[src/rtl/fft_pair_issuer_pkg.sv]
// Shared constants and types for the butterfly operand source and its PE.
// Packed complex samples: real part in the upper half, imaginary in the lower half.
package fft_pair_issuer_pkg;

  localparam int FFT_POINTS = 16;
  localparam int FFT_DW     = 32;
  localparam int FFT_HALF   = FFT_POINTS / 2;
  localparam int FFT_PW     = $clog2(FFT_HALF);

  localparam int RE_HI = FFT_DW - 1;
  localparam int RE_LO = FFT_DW / 2;
  localparam int IM_HI = FFT_DW / 2 - 1;
  localparam int IM_LO = 0;

  typedef enum logic [1:0] {
    LOAD  = 2'd0,
    ISSUE = 2'd1,
    WAIT  = 2'd2
  } state_e;

  function automatic logic [FFT_DW-1:0] pack_cplx(input logic [FFT_DW/2-1:0] re,
                                                  input logic [FFT_DW/2-1:0] im);
    logic [FFT_DW-1:0] s;
    s[RE_HI:RE_LO] = re;
    s[IM_HI:IM_LO] = im;
    return s;
  endfunction

endpackage

[src/rtl/fft_frame_buf.sv]
// One-frame sample store: single write port, two combinational read ports
// returning the butterfly partners x[k] and x[k+POINTS/2].
module fft_frame_buf #(
  parameter int POINTS = 16,
  parameter int DW     = 32
) (
  input  logic                          clk,
  input  logic                          we_i,
  input  logic [$clog2(POINTS)-1:0]     waddr_i,
  input  logic [DW-1:0]                 wdata_i,
  input  logic [$clog2(POINTS/2)-1:0]   raddr_i,
  output logic [DW-1:0]                 lo_o,
  output logic [DW-1:0]                 hi_o
);

  logic [DW-1:0] mem_q [POINTS];

  // Contents are deliberately not reset; a frame is always fully rewritten before issue.
  always_ff @(posedge clk) begin
    if (we_i) mem_q[waddr_i] <= wdata_i;
  end

  assign lo_o = mem_q[{1'b0, raddr_i}];
  assign hi_o = mem_q[{1'b1, raddr_i}];

endmodule

[src/rtl/fft_pair_issuer.sv]
// Collects a POINTS-sample frame, issues POINTS/2 butterfly operand pairs back to back,
// then counts PE result pulses to close the frame (timeout and stray pulses set sticky err).
module fft_pair_issuer
  import fft_pair_issuer_pkg::*;
#(
  parameter int POINTS  = FFT_POINTS,
  parameter int DW      = FFT_DW,
  parameter int TIMEOUT = 64
) (
  input  logic                          clk,
  input  logic                          rst,
  input  logic                          in_valid,
  input  logic [DW-1:0]                 in_data,
  output logic                          in_ready,
  output logic [DW-1:0]                 pe_a,
  output logic [DW-1:0]                 pe_b,
  output logic [$clog2(POINTS/2)-1:0]   pe_power,
  output logic                          pe_ab_valid,
  input  logic                          pe_result_valid,
  output logic                          frame_done,
  output logic                          busy,
  output logic                          err
);

  localparam int HALF = POINTS / 2;
  localparam int AW   = $clog2(POINTS);
  localparam int PW   = $clog2(HALF);
  localparam int CW   = $clog2(HALF + 1) + 1;
  localparam int TW   = $clog2(TIMEOUT + 1);

  state_e          state_q, state_d;
  logic [AW-1:0]   wptr_q, wptr_d;
  logic [PW-1:0]   k_q, k_d;
  logic [CW-1:0]   rcnt_q, rcnt_d;
  logic [TW-1:0]   timer_q, timer_d;
  logic            in_ready_q, in_ready_d;
  logic            pe_vld_q, pe_vld_d;
  logic [DW-1:0]   pe_a_q, pe_a_d;
  logic [DW-1:0]   pe_b_q, pe_b_d;
  logic [PW-1:0]   pe_power_q, pe_power_d;
  logic            done_q, done_d;
  logic            err_q, err_d;

  logic            wr_en;
  logic [PW-1:0]   rd_idx;
  logic [DW-1:0]   rd_lo, rd_hi;
  logic [CW-1:0]   rcnt_inc;

  assign wr_en    = (state_q == LOAD) && in_valid && in_ready_q;
  // Read one pair ahead so the registered operands line up with issue cycle k.
  assign rd_idx   = (state_q == ISSUE) ? k_q + PW'(1) : '0;
  assign rcnt_inc = rcnt_q + CW'(pe_result_valid);

  fft_frame_buf #(
    .POINTS (POINTS),
    .DW     (DW)
  ) u_buf (
    .clk     (clk),
    .we_i    (wr_en),
    .waddr_i (wptr_q),
    .wdata_i (in_data),
    .raddr_i (rd_idx),
    .lo_o    (rd_lo),
    .hi_o    (rd_hi)
  );

  always_comb begin
    state_d    = state_q;
    wptr_d     = wptr_q;
    k_d        = k_q;
    rcnt_d     = rcnt_q;
    timer_d    = timer_q;
    pe_vld_d   = 1'b0;
    pe_a_d     = pe_a_q;
    pe_b_d     = pe_b_q;
    pe_power_d = '0;
    done_d     = 1'b0;
    err_d      = err_q;

    case (state_q)
      LOAD: begin
        if (pe_result_valid) err_d = 1'b1;
        if (wr_en) begin
          wptr_d = wptr_q + AW'(1);
          if (wptr_q == AW'(POINTS - 1)) begin
            state_d  = ISSUE;
            k_d      = '0;
            pe_vld_d = 1'b1;
            pe_a_d   = rd_lo;
            pe_b_d   = rd_hi;
          end
        end
      end
      ISSUE: begin
        rcnt_d = rcnt_inc;
        if (k_q == PW'(HALF - 1)) begin
          state_d = WAIT;
          k_d     = '0;
        end else begin
          k_d        = k_q + PW'(1);
          pe_vld_d   = 1'b1;
          pe_a_d     = rd_lo;
          pe_b_d     = rd_hi;
          pe_power_d = k_q + PW'(1);
        end
      end
      WAIT: begin
        timer_d = timer_q + TW'(1);
        rcnt_d  = rcnt_inc;
        if (rcnt_inc >= CW'(HALF)) begin
          done_d  = 1'b1;
          state_d = LOAD;
          rcnt_d  = '0;
          timer_d = '0;
        end else if (timer_q == TW'(TIMEOUT - 1)) begin
          err_d   = 1'b1;
          state_d = LOAD;
          rcnt_d  = '0;
          timer_d = '0;
        end
      end
      default: state_d = LOAD;
    endcase

    in_ready_d = (state_d == LOAD);
  end

  always_ff @(posedge clk or posedge rst) begin
    if (rst) begin
      state_q    <= LOAD;
      wptr_q     <= '0;
      k_q        <= '0;
      rcnt_q     <= '0;
      timer_q    <= '0;
      in_ready_q <= 1'b0;
      pe_vld_q   <= 1'b0;
      pe_a_q     <= '0;
      pe_b_q     <= '0;
      pe_power_q <= '0;
      done_q     <= 1'b0;
      err_q      <= 1'b0;
    end else begin
      state_q    <= state_d;
      wptr_q     <= wptr_d;
      k_q        <= k_d;
      rcnt_q     <= rcnt_d;
      timer_q    <= timer_d;
      in_ready_q <= in_ready_d;
      pe_vld_q   <= pe_vld_d;
      pe_a_q     <= pe_a_d;
      pe_b_q     <= pe_b_d;
      pe_power_q <= pe_power_d;
      done_q     <= done_d;
      err_q      <= err_d;
    end
  end

  assign in_ready    = in_ready_q;
  assign pe_a        = pe_a_q;
  assign pe_b        = pe_b_q;
  assign pe_power    = pe_power_q;
  assign pe_ab_valid = pe_vld_q;
  assign frame_done  = done_q;
  assign busy        = (state_q != LOAD);
  assign err         = err_q;

endmodule
[config.mk]
export PLATFORM = ihp-sg13g2
export DESIGN_NAME = fft_pair_issuer
export DESIGN_NICKNAME = d
export VERILOG_FILES = /design/src/rtl/fft_pair_issuer_pkg.sv /design/src/rtl/fft_frame_buf.sv /design/src/rtl/fft_pair_issuer.sv
export SDC_FILE = /design/constraint.sdc
export NUM_CORES = 1
export LEC_CHECK = 0
export BUFFER_PORTS_ARGS = -buffer_cell sg13g2_buf_2
export CAP_MARGIN = 25
export CORE_ASPECT_RATIO = 0.75
export CORE_MARGIN = 18
export CORE_UTILIZATION = 30
export CTS_CLUSTER_SIZE = 7
export DETAILED_ROUTE_END_ITERATION = 10
export PLACE_DENSITY_LB_ADDON = 0.3
export SYNTH_ARGS = -nofsm -noshare
export SYNTH_HDL_FRONTEND = slang
export SYNTH_HIERARCHICAL = 1
export SYNTH_SLANG_ARGS = --single-unit
[constraint.sdc]
create_clock -name clk -period 6.6 [get_ports clk]
set_clock_uncertainty 0.05 [all_clocks]
set_input_delay 1.32 -clock clk [delete_from_list [all_inputs] [get_ports clk]]
set_output_delay 1.32 -clock clk [all_outputs]
set_load 0.005 [all_outputs]
==> reports/qor.txt, run 1 <==
Worst Path Class, Setup -> in -> reg
Combinational Power Share -> 0.224
F_max -> 298 MHz
Core footprint -> 169000 µm²
Vias in the first global route -> 17100
Die height -> 393 µm
Hold Path Cell Cnt -> 2
FP Rows -> 94
# port buffers -> 107
Slew Limit Fails -> 0
Area added between synthesis and finish -> 15.5%
Slew @ Worst Pin -> 594 ps
Total Wirelength -> 91800 µm
Die Width -> 512 µm
Post_cts resized -> 0
Switching Power -> 2.94 mW
Post-DRT Antenna Nets -> 0
RSZ-0062 raised after global routing -> false
Share of power burned in registers -> 0.525
Initial antenna violation count -> 0
Power density over the cells -> 250 nW/µm²
Worst-path maximum fanout -> 8
CTS sink cnt -> 603
Cell taking the most area after synthesis -> dfrbpq_1
Post-synth top area share -> 0.580
Clk network pwr share -> 0.252
Share of post-route cells with drive strength above 1 -> 0.128
Iteration-0 DRC count of the detailed router -> 500
R2R Path Start -> state_q[1]
Arrival time worst endpoint -> 3520 ps
N_taps -> 0
First-pass GRT wire length -> 137000 µm
Largest cells by area after synthesis -> dfrbpq_1, mux2_1, mux4_1, buf_16, mux2_2
Max Buffers Root-to-Sink -> 3
Max-fanout violation count -> 1
Ys flop type -> dfrbpq_1
FILL cells -> 10200
Drt drc -> 0
Worst-path clk slew -> 20 ps
Diodes inserted -> 0
Failing checks -> max-fanout violations
Worst skew pair latency -> 350 ps
Int Pwr -> 11.7 mW
Worst hold margin -> 229 ps
CTS Hold Buffers Added -> 0
Initial Utilization -> 0.301
Via-to-Cell Ratio -> 6.02
Final hold viol count -> 0
Hold Path Class -> reg -> reg
Most frequent cell after synthesis -> dfrbpq_1
GPL Wtd Cong -> 0.473
Fin util -> 0.348
Global route total overflow -> 0
Placed cell count -> 2321
Critical Path Sink Type -> register
Worst R2R Setup Slack -> 3550 ps
Number of setup violations in the final report -> 0
Run status -> finished with violations
Die area -> 201000 µm²
CTS tree -> built
Synth Register Bits -> 603
Max_cap viols -> 0
Slew HR -> 0.763
WL Metal2 -> 45100 µm
Hold Path End -> timer_q[6]
Switching Fraction -> 0.200
Final net count -> 2463
Seq/Total Area, Yosys -> 0.580
CTS Buf Count -> 104
GR Util All Layers -> 0.0593
I/O pin count -> 108
Routed len/inst -> 37.7 µm
Root Buffer -> buf_16
Worst flop-to-flop path endpoint -> pe_a[24]
Cell Count, Final, Fillers Out -> 2436
Cell variety after synth -> 35
Leak -> 7300 nW
Synth Warn # -> 4
Worst setup SP type -> input pin
Metal4 wire len -> 250 µm
TritonRoute pass-1 iters -> 4
Largest net degree at the start of global routing -> 17
Mapped Avg Cell Area -> 30.4 µm²
Buffer count from post-CTS setup fixing -> 0
Worst Hold Launch -> timer_q[6]
Setup TNS -> 0 ps
Req. time, crit path -> 6770 ps
Most frequent cells after synthesis -> dfrbpq_1, mux2_1, mux4_1, buf_1, mux2_2
R2R depth -> 9
Mapped Cells -> 1674
Synthesized area -> 50900 µm²
Metal3 Routed Length -> 46500 µm
DP Wirelength -> 67000 µm
Minimum clock period -> 3350 ps
Fin crit share -> 0.508
Vias -> 14700
Peak supply drop -> 0.00279 V
CTS HTree Levels -> 4
critical path: stages:
cell and delay [ps]:
buf_2 60, and2_1 130, and2_1 250, nand3b_1 310
nor2_2 350, buf_1 300, buf_1 210, buf_1 340
mux2_1 240
layer usage:
metal / vias up / GRT usage / share of wire
Metal5: - / 0 / 0.000044
Metal4: 2 / 0 / 0.0027
Metal3: 51 / 0.110 / 0.51
Metal2: 6873 / 0.128 / 0.49
Metal1: 7739 / - / -
cell usage in the layout (no fill, tap or decap), types with 2 or more instances in the layout:
cell,count
mux4_1,128
mux2_1,575
nand2_1,6
nor2_2,11
nand2b_2,3
nor2_1,12
o21ai_1,8
nor3_1,5
and2_1,6
tiehi,512
buf_1,210
nand2_2,2
nand3b_1,3
nand3_1,7
buf_2,108
mux2_2,66
a21oi_1,7
buf_16,114
nand2b_1,4
inv_1,10
xor2_1,6
nand4_1,6
a21o_1,5
nor3_2,6
dfrbpq_1,603
xnor2_1,6
area by class of cell:
| class | count | area (µm²) | area share |
|---|---|---|---|
| Clock inverter | 1 | 5.44 | 0.0000926 |
| Multi-Input combinational cell | 879 | 17800 | 0.303 |
| Inverter | 9 | 49.0 | 0.000833 |
| Sequential cell | 603 | 29500 | 0.502 |
| Clock buffer | 114 | 5170 | 0.0880 |
| Tie cell | 512 | 3720 | 0.0632 |
| Timing Repair Buffer | 318 | 2500 | 0.0426 |
state kept, by name, indices dropped and copies added, names as in the netlist:
signal	cells
in_ready	1
frame_done	1
err	1
rcnt_q	5
pe_power	3
u_buf/mem_q	512
timer_q	7
k_q	3
state_q	1
wptr_q	4
pe_ab_valid	1
pe_b	32
pe_a	32
power by group through the flow:
stage | Clock [mW] | Combinational, mW | Sequential [mW]
finish | 3.70 | 3.29 | 7.71
global route | 3.88 | 3.60 | 7.83
CTS | 3.74 | 3.38 | 7.72
detailed placement | 0 | 3.35 | 7.76
global placement | 0 | 3.32 | 7.70
floorplan | 0 | 2.79 | 7.55
metrics by stage:
step | area [µm²] | total power [mW] | setup slack, ps
after global routing | 58800 | 15.3 | 3100
after detailed placement | 53600 | 11.1 | 2860
after global placement | 53600 | 11.0 | 2930
after floorplan | 54600 | 10.3 | 3450
final | 58800 | 14.7 | 3250
after CTS | 58800 | 14.8 | 3270
worst max path at each step:
stage	from	to	slack [ps]	cells after the start
final	in_valid	u_buf/mem_q[5][18]	3250	9
after global routing	in_valid	u_buf/mem_q[5][23]	3100	9
after CTS	in_valid	u_buf/mem_q[5][18]	3270	9
after detailed placement	in_valid	u_buf/mem_q[5][18]	2860	9
after global placement	in_valid	u_buf/mem_q[5][20]	2930	9
after floorplan	rst	err	3450	1
kinds of logic after synthesis:
group                     Yosys count  share of synthesized area
xor gates and xnor gates           12                    0.00342
buffers and inverters             191                     0.0697
other                               1                   0.000143
muxes                             769                      0.327
DFF                               603                      0.580
AOI/OAI and AO/OA                  22                    0.00442
and+or+nand+nor                    76                     0.0153
Power figures use the tool's default switching activity.
==> run 2, diff against run 1 <==
- ABC_AREA: default -> 1
- clock period: 6.6 -> 3.2 ns (I/O delays scaled with it)
==> reports/qor.txt, run 2 <==
Seq/Total Area, Yosys -> 0.513
Via-to-Cell Ratio -> 5.16
N_taps -> 0
Main combinational cell family by area after synthesis -> simple AND/OR/NAND/NOR gates
Die height -> 416 µm
Final hold viol count -> 0
Share of post-route cells with drive strength above 1 -> 0.0718
Routed len/inst -> 26.0 µm
CTS Buf Count -> 104
Setup ws final -> 710 ps
Die Width -> 542 µm
Total Wirelength -> 119000 µm
Cell taking the most area after synthesis -> dfrbpq_1
CTS HTree Levels -> 4
Cell Count, Final, Fillers Out -> 4584
Arrival time worst endpoint -> 2660 ps
Ys flop type -> dfrbpq_1
Placed cell count -> 4469
Failing checks -> max-fanout violations
Post_cts resized -> 0
Synth Warn # -> 4
Root Buffer -> buf_16
First-pass GRT wire length -> 178000 µm
Peak supply drop -> 0.0157 V
Worst-path clk slew -> 20 ps
Max Buffers Root-to-Sink -> 3
Fin area -> 64400 µm²
Worst hold margin -> 229 ps
Vias -> 23700
Worst setup SP type -> register
Worst Path Class, Setup -> reg -> reg
CTS tree -> built
Metal4 wire len -> 734 µm
Most frequent cell after synthesis -> nand2_1
Cell variety after synth -> 27
Largest net degree at the start of global routing -> 17
Minimum clock period -> 2490 ps
Fin crit share -> 0.778
Commonest cells after routing, fill and taps aside -> nand2_1, dfrbpq_1, o21ai_1
FP Rows -> 100
Mapped Cells -> 3753
Synthesized area -> 57600 µm²
Max-fanout violation count -> 1
# port buffers -> 107
DP Wirelength -> 93700 µm
Slew HR -> 0.780
XOR/XNOR Fraction of Synth Area -> 0.00176
Mapped Avg Cell Area -> 15.4 µm²
Compound-Gate Fraction of Synth Area -> 0.103
Req. time, crit path -> 3370 ps
Iteration-0 DRC count of the detailed router -> 880
Metal3 Routed Length -> 66300 µm
FILL cells -> 12600
Setup TNS -> 0 ps
Diodes inserted -> 0
Max reg flops -> 512
Most frequent cells after synthesis -> nand2_1, dfrbpq_1, o21ai_1, inv_1, nand3_1
GR Util All Layers -> 0.0682
Leak -> 8200 nW
Final net count -> 4611
Largest cells by area after synthesis -> dfrbpq_1, nand2_1, o21ai_1, buf_16, inv_1
Multiplexer share of the synthesized area -> 0
Hold Path Class -> reg -> reg
Die area -> 225000 µm²
Initial antenna violation count -> 0
Worst-path maximum fanout -> 8
Synth Register Bits -> 603
Slew Limit Fails -> 0
CTS sink cnt -> 603
TritonRoute pass-1 iters -> 5
I/O pin count -> 108
WL Metal2 -> 52100 µm
Number of setup violations in the final report -> 0
GPL Wtd Cong -> 0.465
Post-DRT Antenna Nets -> 0
Initial Utilization -> 0.302
Post-place setup slack -> 722 ps
CTS Hold Buffers Added -> 0
Max_cap viols -> 0
Simple-Gate Fraction of Synth Area -> 0.237
Core footprint -> 191000 µm²
Drt drc -> 0
Placed Instance Area -> 59300 µm²
Buffer count from post-CTS setup fixing -> 0
Critical Path Sink Type -> register
Post-synth top area share -> 0.513
Worst skew pair latency -> 360 ps
Global route total overflow -> 0
Pwr Total -> 31.1 mW
Power density over the cells -> 483 nW/µm²
RSZ-0062 raised after global routing -> false
Commonest non-fill, non-tap cell in the layout -> nand2_1
Run status -> finished with violations
Biggest register -> u_buf/mem_q
Fin util -> 0.337
Slew @ Worst Pin -> 553 ps
F_max -> 402 MHz
Vias in the first global route -> 24900
Area added between synthesis and finish -> 11.8%
## run 2: report_power, final
| part | total, mW | internal [mW] | switching [mW] |
|---|---|---|---|
| Combinational | 7.58 | 2.89 | 4.68 |
| Sequential | 15.9 | 14.9 | 0.999 |
| Clock | 7.65 | 5.16 | 2.48 |
| Total | 31.1 | 22.9 | 8.16 |
## run 2: path summary, 6_finish.rpt
| kind | slack, ps | cells past startpoint | from | to |
|---|---|---|---|---|
| setup / recovery | 710 | 17 | pe_ab_valid | pe_b[6] |
| max in group asynchronous | 1580 | 4 | rst | pe_b[14] |
| hold / removal | 230 | 1 | timer_q[6] | timer_q[6] |
| min in group asynchronous | 930 | 2 | rst | err |
| hold reg to reg | 230 | 1 | timer_q[6] | timer_q[6] |
| setup reg to reg | 710 | 17 | pe_ab_valid | pe_b[6] |
## run 2: metal layers
metal / GRT usage / part of all wire / vias to the layer above
Metal1: - / - / 13200
Metal2: 0.130 / 0.44 / 10300
Metal3: 0.140 / 0.56 / 146
Metal4: 0.000111 / 0.0062 / 2
Metal5: 0 / 0.00029 / -
## run 2: worst max-delay path, stage by stage (launching register included)
cell      delay, ps
dfrbpq_1        200
inv_2            40
nor2_1          120
nand2_1         110
a21oi_1         360
buf_2           240
buf_1           200
buf_1           200
buf_1           190
buf_1           200
nor2_1           70
nor2b_1          60
nand2_1          50
nand2_1          50
nand2_1          50
nand2_1          60
nand2_2          50
o21ai_1          40
## run 2: cell families (layout without fill, tap and decap cells)
family          Yosys count  after routing
simple gates           1752           1752
buf+inv                 735           1055
compound gates          655            655
flops                   603            603
xor+xnor                  7              7
other cells               1            512
## run 2: final cells by class
class	count	area (µm²)	area share
Multi-Input combinational cell	2414	19700	0.305
Clock buffer	114	5170	0.0803
Inverter	440	2410	0.0373
Sequential cell	603	29500	0.458
Tie cell	512	3720	0.0577
Clock inverter	1	5.44	0.0000845
Timing Repair Buffer	500	3920	0.0608
==> run 3, diff against run 2 <==
- clock period: 3.2 -> 2.3 ns (I/O delays scaled with it)
==> reports/qor.txt, run 3 (synthesized netlist as in run 2, its figures left out) <==
Critical Path Source -> pe_ab_valid
FP Rows -> 100
Worst skew pair latency -> 350 ps
Commonest non-fill, non-tap cell in the layout -> nand2_1
Vias in the first global route -> 25300
Share of power burned in registers -> 0.503
Power density over the cells -> 668 nW/µm²
CP top delay family -> simple AND/OR/NAND/NOR gates
Worst setup endpoint -> pe_b[11]
Max Buffers Root-to-Sink -> 3
Worst hold margin -> 229 ps
Setup TNS -> 0 ps
Critical Path Sink Type -> register
Worst-path maximum fanout -> 8
Worst R2R Setup Slack -> 290 ps
Total Wirelength -> 122000 µm
Cell count along the critical path -> 16
Worst Path Class, Setup -> reg -> reg
Root Buffer -> buf_16
Metal3 Routed Length -> 67500 µm
N_taps -> 0
Post_cts resized -> 0
Combinational Power Share -> 0.253
Drt drc -> 0
RSZ-0062 raised after global routing -> false
Peak supply drop -> 0.0299 V
Placed Instance Area -> 60500 µm²
Minimum clock period -> 2010 ps
F_max -> 496 MHz
Die height -> 416 µm
Arrival time worst endpoint -> 2180 ps
Number of setup violations in the final report -> 0
Clk network pwr share -> 0.244
GR Util All Layers -> 0.0699
Buffer count from post-CTS setup fixing -> 0
Max reg flops -> 512
Final net count -> 4663
I/O pin count -> 108
CTS sink cnt -> 603
WL Metal2 -> 53500 µm
GPL Wtd Cong -> 0.465
Slew HR -> 0.824
Worst-path clk slew -> 20 ps
Global route total overflow -> 0
Metal4 wire len -> 1320 µm
Routed len/inst -> 26.4 µm
Sequence of cells on the critical path -> inv_2 -> nor2_1 -> nand2_1 -> a21oi_1 -> buf_4 -> buf_8 -> buf_8 -> buf_1 -> nor2_1 -> nor2b_1 -> nand2_1 -> nand2_1 -> nand2_1 -> nand2_1 -> nand2_2 -> o21ai_1
Run status -> finished with violations
Biggest register -> u_buf/mem_q
Slew @ Worst Pin -> 442 ps
Req. time, crit path -> 2460 ps
CTS Buf Count -> 104
Core footprint -> 191000 µm²
Initial Utilization -> 0.302
Largest net degree at the start of global routing -> 17
CP Buf/Inv Count -> 5
Switching Fraction -> 0.263
Share of post-route cells with drive strength above 1 -> 0.0947
Die Width -> 542 µm
Iteration-0 DRC count of the detailed router -> 820
Max-fanout violation count -> 1
CTS HTree Levels -> 4
DP Wirelength -> 96200 µm
Vias -> 24100
Worst flop-to-flop path endpoint -> pe_b[11]
Worst setup SP type -> register
Switching Power -> 11.6 mW
Post-DRT Antenna Nets -> 0
Area added between synthesis and finish -> 14.0%
Slew Limit Fails -> 0
Via-to-Cell Ratio -> 5.21
Max_cap viols -> 0
Crit-path slowest cell -> a21oi_1
Commonest cells after routing, fill and taps aside -> nand2_1, dfrbpq_1, o21ai_1
TritonRoute pass-1 iters -> 5
Final hold viol count -> 0
Failing checks -> max-fanout violations
Int Pwr -> 32.3 mW
# port buffers -> 107
Leak -> 8160 nW
R2R depth -> 16
Diodes inserted -> 0
First-pass GRT wire length -> 181000 µm
CTS Hold Buffers Added -> 0
Critical path's largest stage delay -> 220 ps
Fin area -> 65700 µm²
Hold Path Class -> reg -> reg
Most frequent CP cell -> nand2_1
R2R Path Start -> pe_ab_valid
Fin crit share -> 0.876
Die area -> 225000 µm²
Initial antenna violation count -> 1
CTS tree -> built
==> run 3: cell type report <==
type / count / area [µm²]
flip-flops and latches: 603 / 29500
inverters: 440 / 2410
clock buffers: 114 / 5170
multi-input cells: 2414 / 19700
fillers: 12500 / 125000
repair buffers: 552 / 5190
tie cells: 512 / 3720
clock inverters: 1 / 5.44
==> run 3: how the worst min path moves through the flow <==
| stage | from | to | slack, ps | cells past startpoint |
|---|---|---|---|---|
| CTS | in_data[28] | u_buf/mem_q[9][28] | 180 | 3 |
| finish | timer_q[6] | timer_q[6] | 230 | 1 |
| floorplan | timer_q[6] | timer_q[6] | 210 | 1 |
| global route | in_data[28] | u_buf/mem_q[5][28] | 200 | 3 |
| detailed placement | timer_q[6] | timer_q[6] | 220 | 1 |
| global placement | timer_q[6] | timer_q[6] | 220 | 1 |
==> run 3: layer usage <==
layer / part of all wire / track usage
Metal3: 0.55 / 0.141
Metal4: 0.011 / 0
Metal5: 0.00035 / 0
Metal2: 0.44 / 0.137
==> run 3: worst reg2reg max path: stages (launching register included) <==
cell and delay, ps:
dfrbpq_1 200, inv_2 40, nor2_1 100, nand2_1 110
a21oi_1 220, buf_4 200, buf_8 120, buf_8 100
buf_1 190, nor2_1 80, nor2b_1 70, nand2_1 50
nand2_1 50, nand2_1 110, nand2_1 80, nand2_2 60
o21ai_1 50
==> run 3: per-stage QoR <==
stage	power [mW]	cells	utilization	setup WS (ps)
after floorplan	30.1	4264	-	10.6
after global placement	33.3	4520	0.317	203
after detailed placement	33.4	4521	0.317	207
after CTS	44.2	4636	0.344	237
after global routing	46.4	4636	0.344	37.9
final	43.9	4636	0.344	285
==> run 3: power groups by stage <==
stage          logic [mW]  clock network [mW]  registers [mW]
2_1_floorplan        8.35                   0            21.7
3_3_place_gp         11.1                   0            22.1
3_5_place_dp         11.2                   0            22.2
4_1_cts              11.3                10.8            22.1
5_1_grt              12.8                11.2            22.4
6_report             11.1                10.7            22.1
